[src/rtl/demux_contador_canais.sv]
// Per-channel rising-edge counter placed after the 1-to-4 demux.
// Counts rising edges on each y line inside a WIN-cycle window opened by start,
// saturating per channel with a sticky overflow flag. Counts are read back one
// channel at a time through a registered read port.
module demux_contador_canais #(
  parameter int unsigned N_CH  = 4,
  parameter int unsigned CNT_W = 8,
  parameter int unsigned WIN   = 16
) (
  input  logic             clk,
  input  logic             rst,
  input  logic [N_CH-1:0]  y,
  input  logic             start,
  input  logic             clr,
  input  logic             rd_en,
  input  logic [1:0]       rd_sel,
  output logic [CNT_W-1:0] rd_data,
  output logic             rd_valid,
  output logic [N_CH-1:0]  ovf,
  output logic             busy,
  output logic             done
);

  typedef enum logic [1:0] {StIdle, StCount, StDone} state_t;

  localparam logic [15:0]      TimerLoad = 16'(WIN - 1);
  localparam logic [CNT_W-1:0] CntMax    = '1;

  state_t           r_state, w_state_d;
  logic [N_CH-1:0]  r_y_q;
  logic [N_CH-1:0]  w_rise;
  logic [15:0]      r_timer, w_timer_d;
  logic [CNT_W-1:0] r_cnt [N_CH];
  logic [CNT_W-1:0] w_cnt_d [N_CH];
  logic [N_CH-1:0]  r_ovf, w_ovf_d;

  assign w_rise = y & ~r_y_q;

  // Next-state logic: clr dominates, then start (outside COUNT), then counting.
  always_comb begin
    w_state_d = r_state;
    w_timer_d = r_timer;
    w_cnt_d   = r_cnt;
    w_ovf_d   = r_ovf;
    if (clr) begin
      w_state_d = StIdle;
      w_timer_d = '0;
      w_ovf_d   = '0;
      for (int unsigned i = 0; i < N_CH; i++) w_cnt_d[i] = '0;
    end else begin
      case (r_state)
        StIdle, StDone: begin
          if (start) begin
            w_state_d = StCount;
            w_timer_d = TimerLoad;
            w_ovf_d   = '0;
            for (int unsigned i = 0; i < N_CH; i++) w_cnt_d[i] = '0;
          end
        end
        StCount: begin
          for (int unsigned i = 0; i < N_CH; i++) begin
            if (w_rise[i]) begin
              if (r_cnt[i] == CntMax) w_ovf_d[i] = 1'b1;
              else                    w_cnt_d[i] = r_cnt[i] + 1'b1;
            end
          end
          // Edges on the last window cycle (timer==0) are still counted above.
          if (r_timer == 16'd0) w_state_d = StDone;
          else                  w_timer_d = r_timer - 16'd1;
        end
        default: w_state_d = StIdle;
      endcase
    end
  end

  // State, timer, counters, flags and edge-detect history.
  always_ff @(posedge clk or posedge rst) begin
    if (rst) begin
      r_state <= StIdle;
      r_timer <= '0;
      r_ovf   <= '0;
      r_y_q   <= '0;
      for (int unsigned i = 0; i < N_CH; i++) r_cnt[i] <= '0;
    end else begin
      r_state <= w_state_d;
      r_timer <= w_timer_d;
      r_ovf   <= w_ovf_d;
      r_y_q   <= y;
      for (int unsigned i = 0; i < N_CH; i++) r_cnt[i] <= w_cnt_d[i];
    end
  end

  // Read port samples the current (pre-update) count; rd_data holds between reads.
  always_ff @(posedge clk or posedge rst) begin
    if (rst) begin
      rd_data  <= '0;
      rd_valid <= 1'b0;
    end else begin
      rd_valid <= rd_en;
      if (rd_en) rd_data <= r_cnt[rd_sel];
    end
  end

  assign ovf  = r_ovf;
  assign busy = (r_state == StCount);
  assign done = (r_state == StDone);

endmodule
[config.mk]
export PLATFORM = ihp-sg13g2
export DESIGN_NAME = demux_contador_canais
export DESIGN_NICKNAME = d
export VERILOG_FILES = /design/src/rtl/demux_contador_canais.sv
export SDC_FILE = /design/constraint.sdc
export NUM_CORES = 1
export LEC_CHECK = 0
export BUFFER_PORTS_ARGS = -buffer_cell sg13g2_buf_2
export CAP_MARGIN = 20
export CORE_MARGIN = 25
export CORE_UTILIZATION = 45
export DETAILED_ROUTE_END_ITERATION = 16
export MAX_ROUTING_LAYER = Metal4
export PLACE_DENSITY = 0.62
export SETUP_SLACK_MARGIN = 0.5
export SLEW_MARGIN = 20
export SYNTH_ARGS = -nofsm -noshare
export SYNTH_HDL_FRONTEND = slang
export SYNTH_SLANG_ARGS = --single-unit
[constraint.sdc]
create_clock -name clk -period 2.7 [get_ports clk]
set_clock_uncertainty 0.2 [all_clocks]
set_input_delay 0.135 -clock clk [delete_from_list [all_inputs] [get_ports clk]]
set_output_delay 0.135 -clock clk [all_outputs]
set_load 0.01 [all_outputs]
After elaboration in Yosys (flattened, before gate mapping)
Cells that the tools add are included.
{ "classes": {"n_addsub": 5, "multipliers": 0, "n_div": 0, "order_cmp": 1, "n_eq_ne": 21, "shifts": 0, "mux": 33, "n_bitwise": 3, "reduce_logical": 14} }
{ "op_table": {"columns": ["cell", "count"], "rows": [
  ["$mux W8", 10],
  ["$mux W32", 2],
  ["$pmux W32 S2", 1],
  ["$mux W16", 3],
  ["$add A8 B1 Y8 const B", 4],
  ["$eq A8 B8 Y1 const B", 4],
  ["$pmux W16 S2", 1],
  ["$reduce_and A4 Y1", 8],
  ["$ne A3 B2 Y1 const B", 9],
  ["$ne A3 B3 Y1 const B", 6],
  ["$bmux W8 S2", 1],
  ["$logic_not A16 Y1", 1],
  ["$sub A16 B1 Y16 const B", 1],
  ["$mux W1", 8],
  ["$mux W4", 2],
  ["$pmux W4 S2", 1],
  ["$mux W2", 3],
  ["$and A4 B4 Y4", 1],
  ["$not A4 Y4", 1],
  ["$pmux W2 S2", 1],
  ["$ge A3 B3 Y1 const B", 1],
  ["$not A2 Y3", 1],
  ["$reduce_and A3 Y1", 1],
  ["$reduce_bool A3 Y1", 1],
  ["other kinds (5)", 5]
]} }
{ "word_totals": {"register_bits": 67, "latch_bits": 0, "ramBits": 0, "rom_bits": 0, "output_inout_bits": 15, "mem_count": 0} }

Logic depth before layout (Yosys ltp)
Gate-level depths: netlist of the first run.
{ "depth": {"word_depth": 5, "depth_mapped": 7, "ltp_nobuf": 6} }

Worst setup path before layout of the first run
No wires, ideal clock.
{ "synth_path": {"path_type": "register to register", "from": "register r_timer[3]", "to": "register r_timer[9]", "setup_time_ns": 0.117, "arrival_ns": 1.066, "setup_slack_ns": 1.317, "stages_incl_launch_ff": 7, "path_buffers": 1, "synth_period_minus_slack_ns": 1.383, "cell_sequence": "dfrbpq_1 > nor4_2 > nand3_1 > buf_4 > o21ai_1 > a21o_1 > a21o_1"} }
{ "synth_between": {"elab_chain_len": 4} }
{ "synth_rtl": {"columns": ["element", "line", "rtl"], "rows": [
  ["start, declared", "32", "logic [15:0] r_timer, w_timer_d;"],
  ["start signal, assigned", "86", "r_timer <= w_timer_d;"],
  ["$sub A16 B1 Y16", "69", "else w_timer_d = r_timer - 16'd1;"],
  ["$mux W16", "68", "if (r_timer == 16'd0) w_state_d = StDone;"],
  ["$pmux W16 S2", "51", "case (r_state)"],
  ["$mux W16", "45", "if (clr) begin"]
]} }
Several ways; a longest one is shown, not always the timed one. The select of a mux whose other input is x is not followed.
A chain may end at the register's enable or synchronous reset.

Worst setup path after layout of the first run
{ "layout_path": {"from": "register r_state[0]", "to": "register r_timer[9]"} }
{ "layout_between": {"elab_chain_len": 4} }
{ "layout_rtl": {"columns": ["element", "line", "rtl"], "rows": [
  ["start, declared", "29", "state_t r_state, w_state_d;"],
  ["start signal, assigned", "79", "r_state <= StIdle;"],
  ["start signal, assigned", "85", "r_state <= w_state_d;"],
  ["$eq A2 B2 Y1 / $logic_not A2 Y1 (equally long branches)", "51", null],
  ["$reduce_or A2 Y1", "51", null],
  ["$ne A3 B3 Y1 (no source line), or another cell as far along", null, null],
  ["$reduce_and A3 Y1 (no source line) / $mux W16 (equally long branches)", null, null]
]} }
Several ways; a longest one is shown, not always the timed one.

==> results of run 1 <==
[layout make-up]
cell class                 count  area [µm²]
clock buffer                  17       391.9
clock inverter                13       70.76
multi-input combinational    265        2890
timing repair buffer          57       549.8
sequential                    67        3282
fill                         795        6673
inverter                      26       147.0
[layout by cell type (no fill, tap or decap), types with 7 or more instances in the layout]
cell type,instances
and2_1,9
nand4_1,7
a21o_1,13
nand2_1,19
o21ai_1,34
a21oi_1,21
dfrbpq_1,67
buf_8,16
nor2b_1,7
mux2_1,10
inv_1,38
nand3_1,23
buf_2,25
buf_1,22
mux4_1,8
nor3_1,16
nand2b_1,7
nor2_1,36
dlygate4sd3_1,10
[metal layers]
layer	vias up	routed length, µm	global-route usage, %
Metal5	-	0	-
Metal4	0	173	0
Metal2	1344	6048	14.14
Metal1	1519	-	-
Metal3	38	5440	9.639
[worst min-delay path by stage]
stage,from,slack [ns],cells past startpoint,endpoint
2_1_floorplan,y[0],-0.03,0,r_y_q[0]
3_3_place_gp,rd_en,0.03,1,rd_valid
3_5_place_dp,y[1],0.03,1,r_y_q[1]
4_1_cts,rd_en,0.05,2,rd_valid
5_1_grt,rd_en,0.03,2,rd_valid
6_report,rd_en,0.07,2,rd_valid
[flip-flops by register name, indices dropped and copies added, names as in the netlist]
name and flops:
ovf 4, r_cnt 32, r_state 2, r_timer 16
r_y_q 4, rd_data 8, rd_valid 1
[power groups by stage]
stage               clock network, µW  logic, µW  registers [µW]
global placement                    0        215            1420
finish                            752        224            1410
global route                      811        250            1410
detailed placement                  0        215            1420
CTS                               764        225            1410
floorplan                           0        167            1420
[through the flow]
stage / hold slack [ns] / total power, µW / utilization [%] / setup slack [ns]
5_1_grt: 0.02901 / 2472 / 52.35 / 0.7656
6_report: 0.06756 / 2385 / 52.35 / 0.9568
4_1_cts: 0.05092 / 2397 / 52.35 / 0.9490
2_1_floorplan: -0.03277 / 1584 / - / 0.9862
3_3_place_gp: 0.03311 / 1635 / 47.88 / 1.019
3_5_place_dp: 0.03318 / 1637 / 47.88 / 0.9602
[Yosys cell counts, types with 7 or more instances]
master | n | share of area [%]
nor2_1 | 36 | 4.0
dfrbpq_1 | 67 | 51
a21oi_1 | 21 | 2.9
nand3_1 | 23 | 3.2
inv_1 | 25 | 2.1
mux4_1 | 8 | 4.7
buf_1 | 11 | 1.2
nand4_1 | 7 | 1.2
nand2b_1 | 7 | 0.98
mux2_1 | 10 | 2.8
and2_1 | 9 | 1.3
nand2_1 | 19 | 2.1
o21ai_1 | 34 | 4.8
a21o_1 | 13 | 2.5
nor2b_1 | 7 | 0.98
nor3_1 | 16 | 2.2
[timing repair]
| action | in CTS | in global routing |
|---|---|---|
| hold buffers | 10 | 0 |
| endpoints found under the hold margin | 34 | 0 |
| setup buffers | 0 | 0 |
| endpoints found under the setup margin | 0 | 0 |
[cell families after synthesis]
logic type	count (synthesis)
AO/OA/AOI/OAI	79
XOR/XNOR	7
buffers and inverters	42
flip-flops	67
multiplexers	18
AND/OR/NAND/NOR	161
==> impl_metrics.tcl, run 1 <==
set metrics [dict create \
    die_area_um2 28890 \
    crit_cells 8 \
    switching_power_uw 447.8 \
    area.growth.synth_to_final_pct 13.22 \
    die_h_um 170.0 \
    reg2reg_depth 8 \
    crit_path_start "r_state[0]" \
    worst_setup_path_start_kind "flip-flop" \
    finalHoldViolations 0 \
    syn_area_per_cell_um2 17.31 \
    hpwl_um 8756 \
    path_cells "nand2b_2 -> inv_4 -> buf_1 -> buf_1 -> nand4_1 -> o21ai_1 -> a21o_1 -> a21o_1" \
    syn_inst 374 \
    synth-xor-area-share_pct 1.569 \
    synth-seq-area-share_pct 50.69 \
    post-route-min-period_ns 1.743 \
    place.gp.congestion 0.5949 \
    drv_fanout 1 \
    clock-sinks 67 \
    cp-endpoint "r_timer[9]" \
    rsz0062_at_grt "no" \
    setup-violations-final 0 \
    slew_headroom_pct 79.92 \
    seq_power_share_pct 59.0 \
    instances_no_fill 445 \
    nWellTaps 0 \
    cp_data_arrival_time_ns 1.76 \
    cp_top_family "compound AO/OA/AOI/OAI gates" \
    hold_path_class "primary input to flip-flop" \
    grt_pass1_wl_um 18890 \
    synth_mux_area_share_pct 7.509 \
    root_buffer "buf_4" \
    p_clk_share_pct 31.6 \
    io_buffers 25 \
    fin_area_um2 7332 \
    internal_power_uw 1937 \
    num_vias 2901 \
    row_count 31 \
    synth_compound_area_share_pct 12.38 \
    cts_resized 0 \
    grt_use_total_pct 8.078 \
    synth_comb_area_leader "simple AND/OR/NAND/NOR gates" \
    violations "fanout limit" \
    cts.htree.levels 4 \
    fin_setup_tns_ns 0 \
    netlist_area_um2 6476 \
    die_w_um 170.0 \
    power_leakage_uw 0.4518 \
    combPwrFrac_pct 9.4 \
    ys_seq_elements 67 \
    p_per_area_nw_per_um2 325.3 \
    worstSetupPathType "flip-flop to flip-flop" \
    wl_per_cell_um 26.21 \
    route.detailed.drc 0 \
    r2r_end "r_timer[9]" \
    path_max_fanout 8 \
    cts.clk_slew.worst_paths_ns 0.03 \
    critPathSlowestCell "o21ai_1" \
    grt_pass1_vias 3001 \
    overflow 0 \
    status "finished, violations left" \
    max_freq_mhz 573.7 \
    wl_um 11660 \
    slowest_delay_ns 0.31 \
    drt_iter0_drc 140 \
    ff2ff_setup_slack_ns 0.96 \
    ys_types 37 \
    post_dp_cell_area_um2 6706 \
    drv_cap 0 \
    drv_slew 0 \
    synth_simple_gate_area_share_pct 23.17 \
    ios 26 \
    p_sw_share_pct 18.78 \
    dr.pass1.iters 4 \
    worstPathRequired_ns 2.71 \
    antenna_found_initial 0 \
    antenna_left 0 \
    cts_tree "built" \
    core_area_um2 14010 \
    n_antenna_cell 0 \
    cts_made_buffers 17 \
    fin_crit_sh_pct 64.56 \
    cp-end-kind "flip-flop" \
    layout.nets 445 \
    grt_max_degree 17 \
    worst_pin_slew_ns 0.5034 \
    clk_latency_ns 0.33 \
    drive_gt1_share_pct 11.46 \
    yosys_most_used_dff "dfrbpq_1" \
    max-vdd-ir-drop_mv 4.600 \
    synth.net_count 385 \
    yosys_warnings 1 \
    start_util_pct 46.24 \
    clockBufferDepth 2 \
    dp.cells 405 \
    rr_startpoint "r_state[0]" \
    critPathBufInv 3 \
    via_per_inst 6.519 \
]
Power figures use the tool's default switching activity.
==> run 2: changes to the inputs <==
--- a/config.mk
+++ b/config.mk
@@ -11,7 +11,7 @@
 export CORE_UTILIZATION = 45
 export DETAILED_ROUTE_END_ITERATION = 16
 export MAX_ROUTING_LAYER = Metal4
-export PLACE_DENSITY = 0.62
+export PLACE_DENSITY = 0.64
 export SETUP_SLACK_MARGIN = 0.5
 export SLEW_MARGIN = 20
 export SYNTH_ARGS = -nofsm -noshare
==> constraint.sdc (replaced) <==
create_clock -name clk -period 1.6 [get_ports clk]
set_clock_uncertainty 0.2 [all_clocks]
set_input_delay 0.08 -clock clk [delete_from_list [all_inputs] [get_ports clk]]
set_output_delay 0.08 -clock clk [all_outputs]
set_load 0.01 [all_outputs]
==> impl_metrics.tcl, run 2 (synthesized netlist as in run 1, its figures left out) <==
set metrics [dict create \
    dr.pass1.iters 4 \
    die_h_um 170.0 \
    p_per_area_nw_per_um2 483.2 \
    core_area_um2 14010 \
    top_regs "r_cnt x32, r_timer x16, rd_data x8" \
    max-vdd-ir-drop_mv 5.036 \
    nWellTaps 0 \
    setup-violations-final 0 \
    via_per_inst 6.122 \
    drt_iter0_drc 248 \
    hpwl_um 8888 \
    antenna_found_initial 0 \
    hold_path_class "primary input to flip-flop" \
    worstSetupPathType "flip-flop to flip-flop" \
    wl_per_cell_um 25.46 \
    cp_data_arrival_time_ns 1.45 \
    ios 26 \
    largest_reg_flops 32 \
    worst_pin_slew_ns 0.2457 \
    dpl_worst_slack_ns 0.1253 \
    wl_um 14230 \
    cp-end-kind "flip-flop" \
    worst_setup_path_start_kind "flip-flop" \
    overflow 0 \
    finalHoldViolations 0 \
    cts.htree.levels 4 \
    drv_fanout 1 \
    cts_made_buffers 17 \
    max_freq_mhz 698.1 \
    clock-sinks 67 \
    instances_no_fill 559 \
    grt_pass1_wl_um 21890 \
    grt_use_total_pct 9.207 \
    power_leakage_uw 0.3799 \
    final.setup.worst_slack_ns 0.1676 \
    fin_util_pct 64.24 \
    area.growth.synth_to_final_pct 38.95 \
    post-route-min-period_ns 1.432 \
    fin_setup_tns_ns 0 \
    die_area_um2 28890 \
    root_buffer "buf_4" \
    slowest_delay_ns 0.20 \
    clockBufferDepth 2 \
    layout.nets 557 \
    grt_max_degree 17 \
    n_antenna_cell 0 \
    io_buffers 25 \
    place.gp.congestion 0.6033 \
    grt_pass1_vias 3398 \
    critPathSlowestCell "dfrbpq_1" \
    start_util_pct 46.24 \
    cts.clk_slew.worst_paths_ns 0.03 \
    path_max_fanout 6 \
    regMostFlops "r_cnt" \
    die_w_um 170.0 \
    clk_latency_ns 0.33 \
    drive_gt1_share_pct 30.23 \
    drv_slew 0 \
    status "finished, violations left" \
    dp.cells 419 \
    cts_tree "built" \
    num_vias 3422 \
    fin_crit_sh_pct 89.53 \
    rsz0062_at_grt "yes" \
    row_count 31 \
    drv_cap 0 \
    route.detailed.drc 0 \
    final_common_cell "buf_1" \
    antenna_left 0 \
    violations "fanout limit" \
    most-common-layout-cells "buf_1, buf_2, dfrbpq_1" \
    worstPathRequired_ns 1.61 \
    path_cells "nor4_2 -> nand3_1 -> buf_2 -> o21ai_1 -> buf_2 -> o21ai_1 -> a21o_1" \
    slew_headroom_pct 90.20 \
]
run 2: final timing paths:
check	startpoint	end	slack, ns	cells past startpoint
max reg2reg	r_timer[10]	r_timer[14]	0.17	7
max in group asynchronous	rst	r_cnt[18]	0.56	5
min in group asynchronous	rst	r_cnt[11]	0.05	3
min reg2reg	r_timer[15]	r_timer[15]	0.09	2
min	y[0]	r_y_q[0]	0.02	2
max	r_timer[10]	r_timer[14]	0.17	7
run 2: critical path, delay by kind of cell, from the launching register on:
kind                   cells  cell delay, ns
AO/OA/AOI/OAI              3            0.30
buffers and inverters      2            0.27
flip-flops                 1            0.20
AND/OR/NAND/NOR            2            0.34
run 2: layout make-up:
class / count / area (µm²)
clock inverters: 13 / 70.76
multi-input cells: 265 / 3157
fillers: 686 / 5008
flip-flops and latches: 67 / 3328
inverters: 26 / 150.6
clock buffers: 19 / 406.4
repair buffers: 169 / 1885
run 2: what timing repair did:
action,in CTS,in global routing
setup buffers,55,35
gates resized for setup,66,52
pin swaps,51,50
endpoints found under the setup margin,55,70
endpoints found under the hold margin,66,3
hold buffers,15,3
run 2: routing by layer:
| layer | routed length (µm) | track usage, % | vias up |
|---|---|---|---|
| Metal5 | 0 | - | - |
| Metal2 | 7525 | 16.47 | 1545 |
| Metal3 | 5960 | 10.46 | 127 |
| Metal4 | 744 | 0.3138 | 0 |
| Metal1 | - | - | 1750 |
run 2: metrics by stage:
step	hold WS [ns]	power [µW]	area (µm²)
floorplan	-0.08777	2701	6661
global placement	-0.02233	2784	6920
detailed placement	-0.02241	2793	6920
CTS	0.0006385	4240	8393
global route	0.0009517	4520	8998
finish	0.01864	4348	8998
run 2: report_power, final:
part	switching [µW]	internal, µW	total, µW
combinational	316	366	682
sequential	37.6	2340	2380
clock	496	791	1290
==> run 3: changes to the inputs <==
--- a/config.mk
+++ b/config.mk
@@ -6,12 +6,12 @@
 export NUM_CORES = 1
 export LEC_CHECK = 0
 export BUFFER_PORTS_ARGS = -buffer_cell sg13g2_buf_2
-export CAP_MARGIN = 20
+export CAP_MARGIN = 10
 export CORE_MARGIN = 25
-export CORE_UTILIZATION = 45
+export CORE_UTILIZATION = 60
 export DETAILED_ROUTE_END_ITERATION = 16
 export MAX_ROUTING_LAYER = Metal4
-export PLACE_DENSITY = 0.64
+export PLACE_DENSITY = 0.8
 export SETUP_SLACK_MARGIN = 0.5
 export SLEW_MARGIN = 20
 export SYNTH_ARGS = -nofsm -noshare
==> constraint.sdc (replaced) <==
create_clock -name clk -period 1.7 [get_ports clk]
set_clock_uncertainty 0.2 [all_clocks]
set_input_delay 0.085 -clock clk [delete_from_list [all_inputs] [get_ports clk]]
set_output_delay 0.085 -clock clk [all_outputs]
set_load 0.01 [all_outputs]
==> impl_metrics.tcl, run 3 (synthesized netlist as in run 1, its figures left out) <==
set metrics [dict create \
    drv_fanout 1 \
    io_buffers 25 \
    p_sw_share_pct 20.95 \
    num_vias 3999 \
    violations "fanout limit" \
    post_dp_cell_area_um2 6815 \
    hold_path_class "primary input to flip-flop" \
    switching_power_uw 855.3 \
    timing.hold.ws_ns 0.02037 \
    clockBufferDepth 2 \
    clk_latency_ns 0.34 \
    overflow 0 \
    antenna_left 0 \
    largest_reg_flops 32 \
    drv_cap 0 \
    cp_top_family "simple AND/OR/NAND/NOR gates" \
    wl_per_cell_um 30.74 \
    critPathBufInv 3 \
    max_freq_mhz 657.8 \
    clock-sinks 67 \
    root_buffer "buf_4" \
    p_clk_share_pct 30.4 \
    cts_made_buffers 17 \
    via_per_inst 7.141 \
    slew_headroom_pct 90.53 \
    place.gp.congestion 0.6124 \
    worstSetupPathType "flip-flop to flip-flop" \
    drt_iter0_drc 498 \
    die_area_um2 23680 \
    max-vdd-ir-drop_mv 7.555 \
    n_antenna_cell 0 \
    path_cells "nor4_2 -> nand3_1 -> buf_4 -> buf_1 -> buf_8 -> nor3_1 -> o21ai_1 -> a21o_1" \
    grt_use_metal3_pct 12.05 \
    die_h_um 153.9 \
    drive_gt1_share_pct 28.04 \
    finalHoldViolations 0 \
    worstPathRequired_ns 1.72 \
    p_per_area_nw_per_um2 467.8 \
    internal_power_uw 3227 \
    ff2ff_setup_slack_ns 0.18 \
    wl_um 17220 \
    most-common-layout-cells "buf_1, buf_2, dfrbpq_1" \
    cts_tree "built" \
    grt_use_total_pct 11.44 \
    setup-violations-final 0 \
    power_leakage_uw 0.1918 \
    grt_pass1_wl_um 22490 \
    rsz0062_at_grt "yes" \
    top_regs "r_cnt x32, r_timer x16, rd_data x8" \
    hpwl_um 8882 \
    layout.nets 558 \
    worst_pin_slew_ns 0.2375 \
    critPathSlowestCell "dfrbpq_2" \
    die_w_um 153.9 \
    drv_slew 0 \
    fin_crit_sh_pct 89.43 \
    antenna_found_initial 0 \
    cp_data_arrival_time_ns 1.54 \
    status "finished, violations left" \
    cts.clk_slew.worst_paths_ns 0.04 \
    path_max_fanout 8 \
    grt_util_metal4_pct 0.3651 \
    core_area_um2 10530 \
    ios 26 \
    combPwrFrac_pct 14.6 \
    fin_setup_tns_ns 0 \
    dr.pass1.iters 5 \
    fin_area_um2 8727 \
    cts.htree.levels 4 \
    worst_setup_path_start_kind "flip-flop" \
    post-route-min-period_ns 1.520 \
    regMostFlops "r_cnt" \
    top_usage_layer "Metal2" \
    seq_power_share_pct 55.0 \
    slowest_delay_ns 0.20 \
    row_count 27 \
    route.detailed.drc 0 \
    grt_max_degree 17 \
    final_common_cell "buf_1" \
    nWellTaps 0 \
    area.growth.synth_to_final_pct 34.77 \
    start_util_pct 61.48 \
    cp-end-kind "flip-flop" \
    grt_pass1_vias 3383 \
    grt_use_metal2_pct 21.71 \
]
## run 3: cell types whose count changed in the layout (fill, tap and decap cells not counted), moves of 3 or more
cell      change
buf_4         +3
dfrbpq_1      -3
dfrbpq_2      +3
nor2_1        +3
nor2_2        -3
buf_8        -10
buf_1        +12
## run 3: final cells by class
class | count | area, µm²
sequential | 67 | 3333
multi-input combinational | 265 | 3114
fill | 336 | 1805
clock buffer | 19 | 406.4
clock inverter | 13 | 70.76
timing repair buffer | 170 | 1651
inverter | 26 | 152.4
## run 3: power groups by stage
stage,logic (µW),registers [µW],clock network (µW)
after floorplan,274,2250,0
final,597,2250,1240
after detailed placement,349,2260,0
after global placement,339,2260,0
after CTS,465,2240,1220
after global routing,637,2250,1320
## run 3: layer usage
metal   part of all wire, %  wire, µm  up-vias
Metal2                   46      7997     1839
Metal5                    0         0        -
Metal3                   39      6800      407
Metal4                   14      2418        0
Metal1                    -         -     1753
## run 3: timing repair
action,CTS,global route
hold endpoints to repair,44,5
pin swaps,46,41
cloned,0,0
gates resized for setup,46,54
setup buffers,53,49
setup endpoints to repair,54,54
hold buffers,12,3
## run 3: path summary, 6_finish.rpt
kind,to,cells after the start,start
worst max-delay path,r_timer[12],8,r_timer[8]
worst min register to register,ovf[0],2,ovf[0]
min in group asynchronous,r_cnt[25],3,rst
worst min-delay path,r_y_q[3],2,y[3]
worst max register to register,r_timer[12],8,r_timer[8]
max in group asynchronous,rd_data[0],5,rst
## run 3: stage by stage
step                      total power [µW]  setup slack (ns)  std cells  utilization (%)
after floorplan                       2523            0.3530        374                -
after global placement                2595            0.2128        411            64.70
after detailed placement              2608            0.1523        411            64.70
after CTS                             3927            0.3668        508            76.83
after global routing                  4209            0.1092        560            82.86
final                                 4083            0.1797        560            82.86
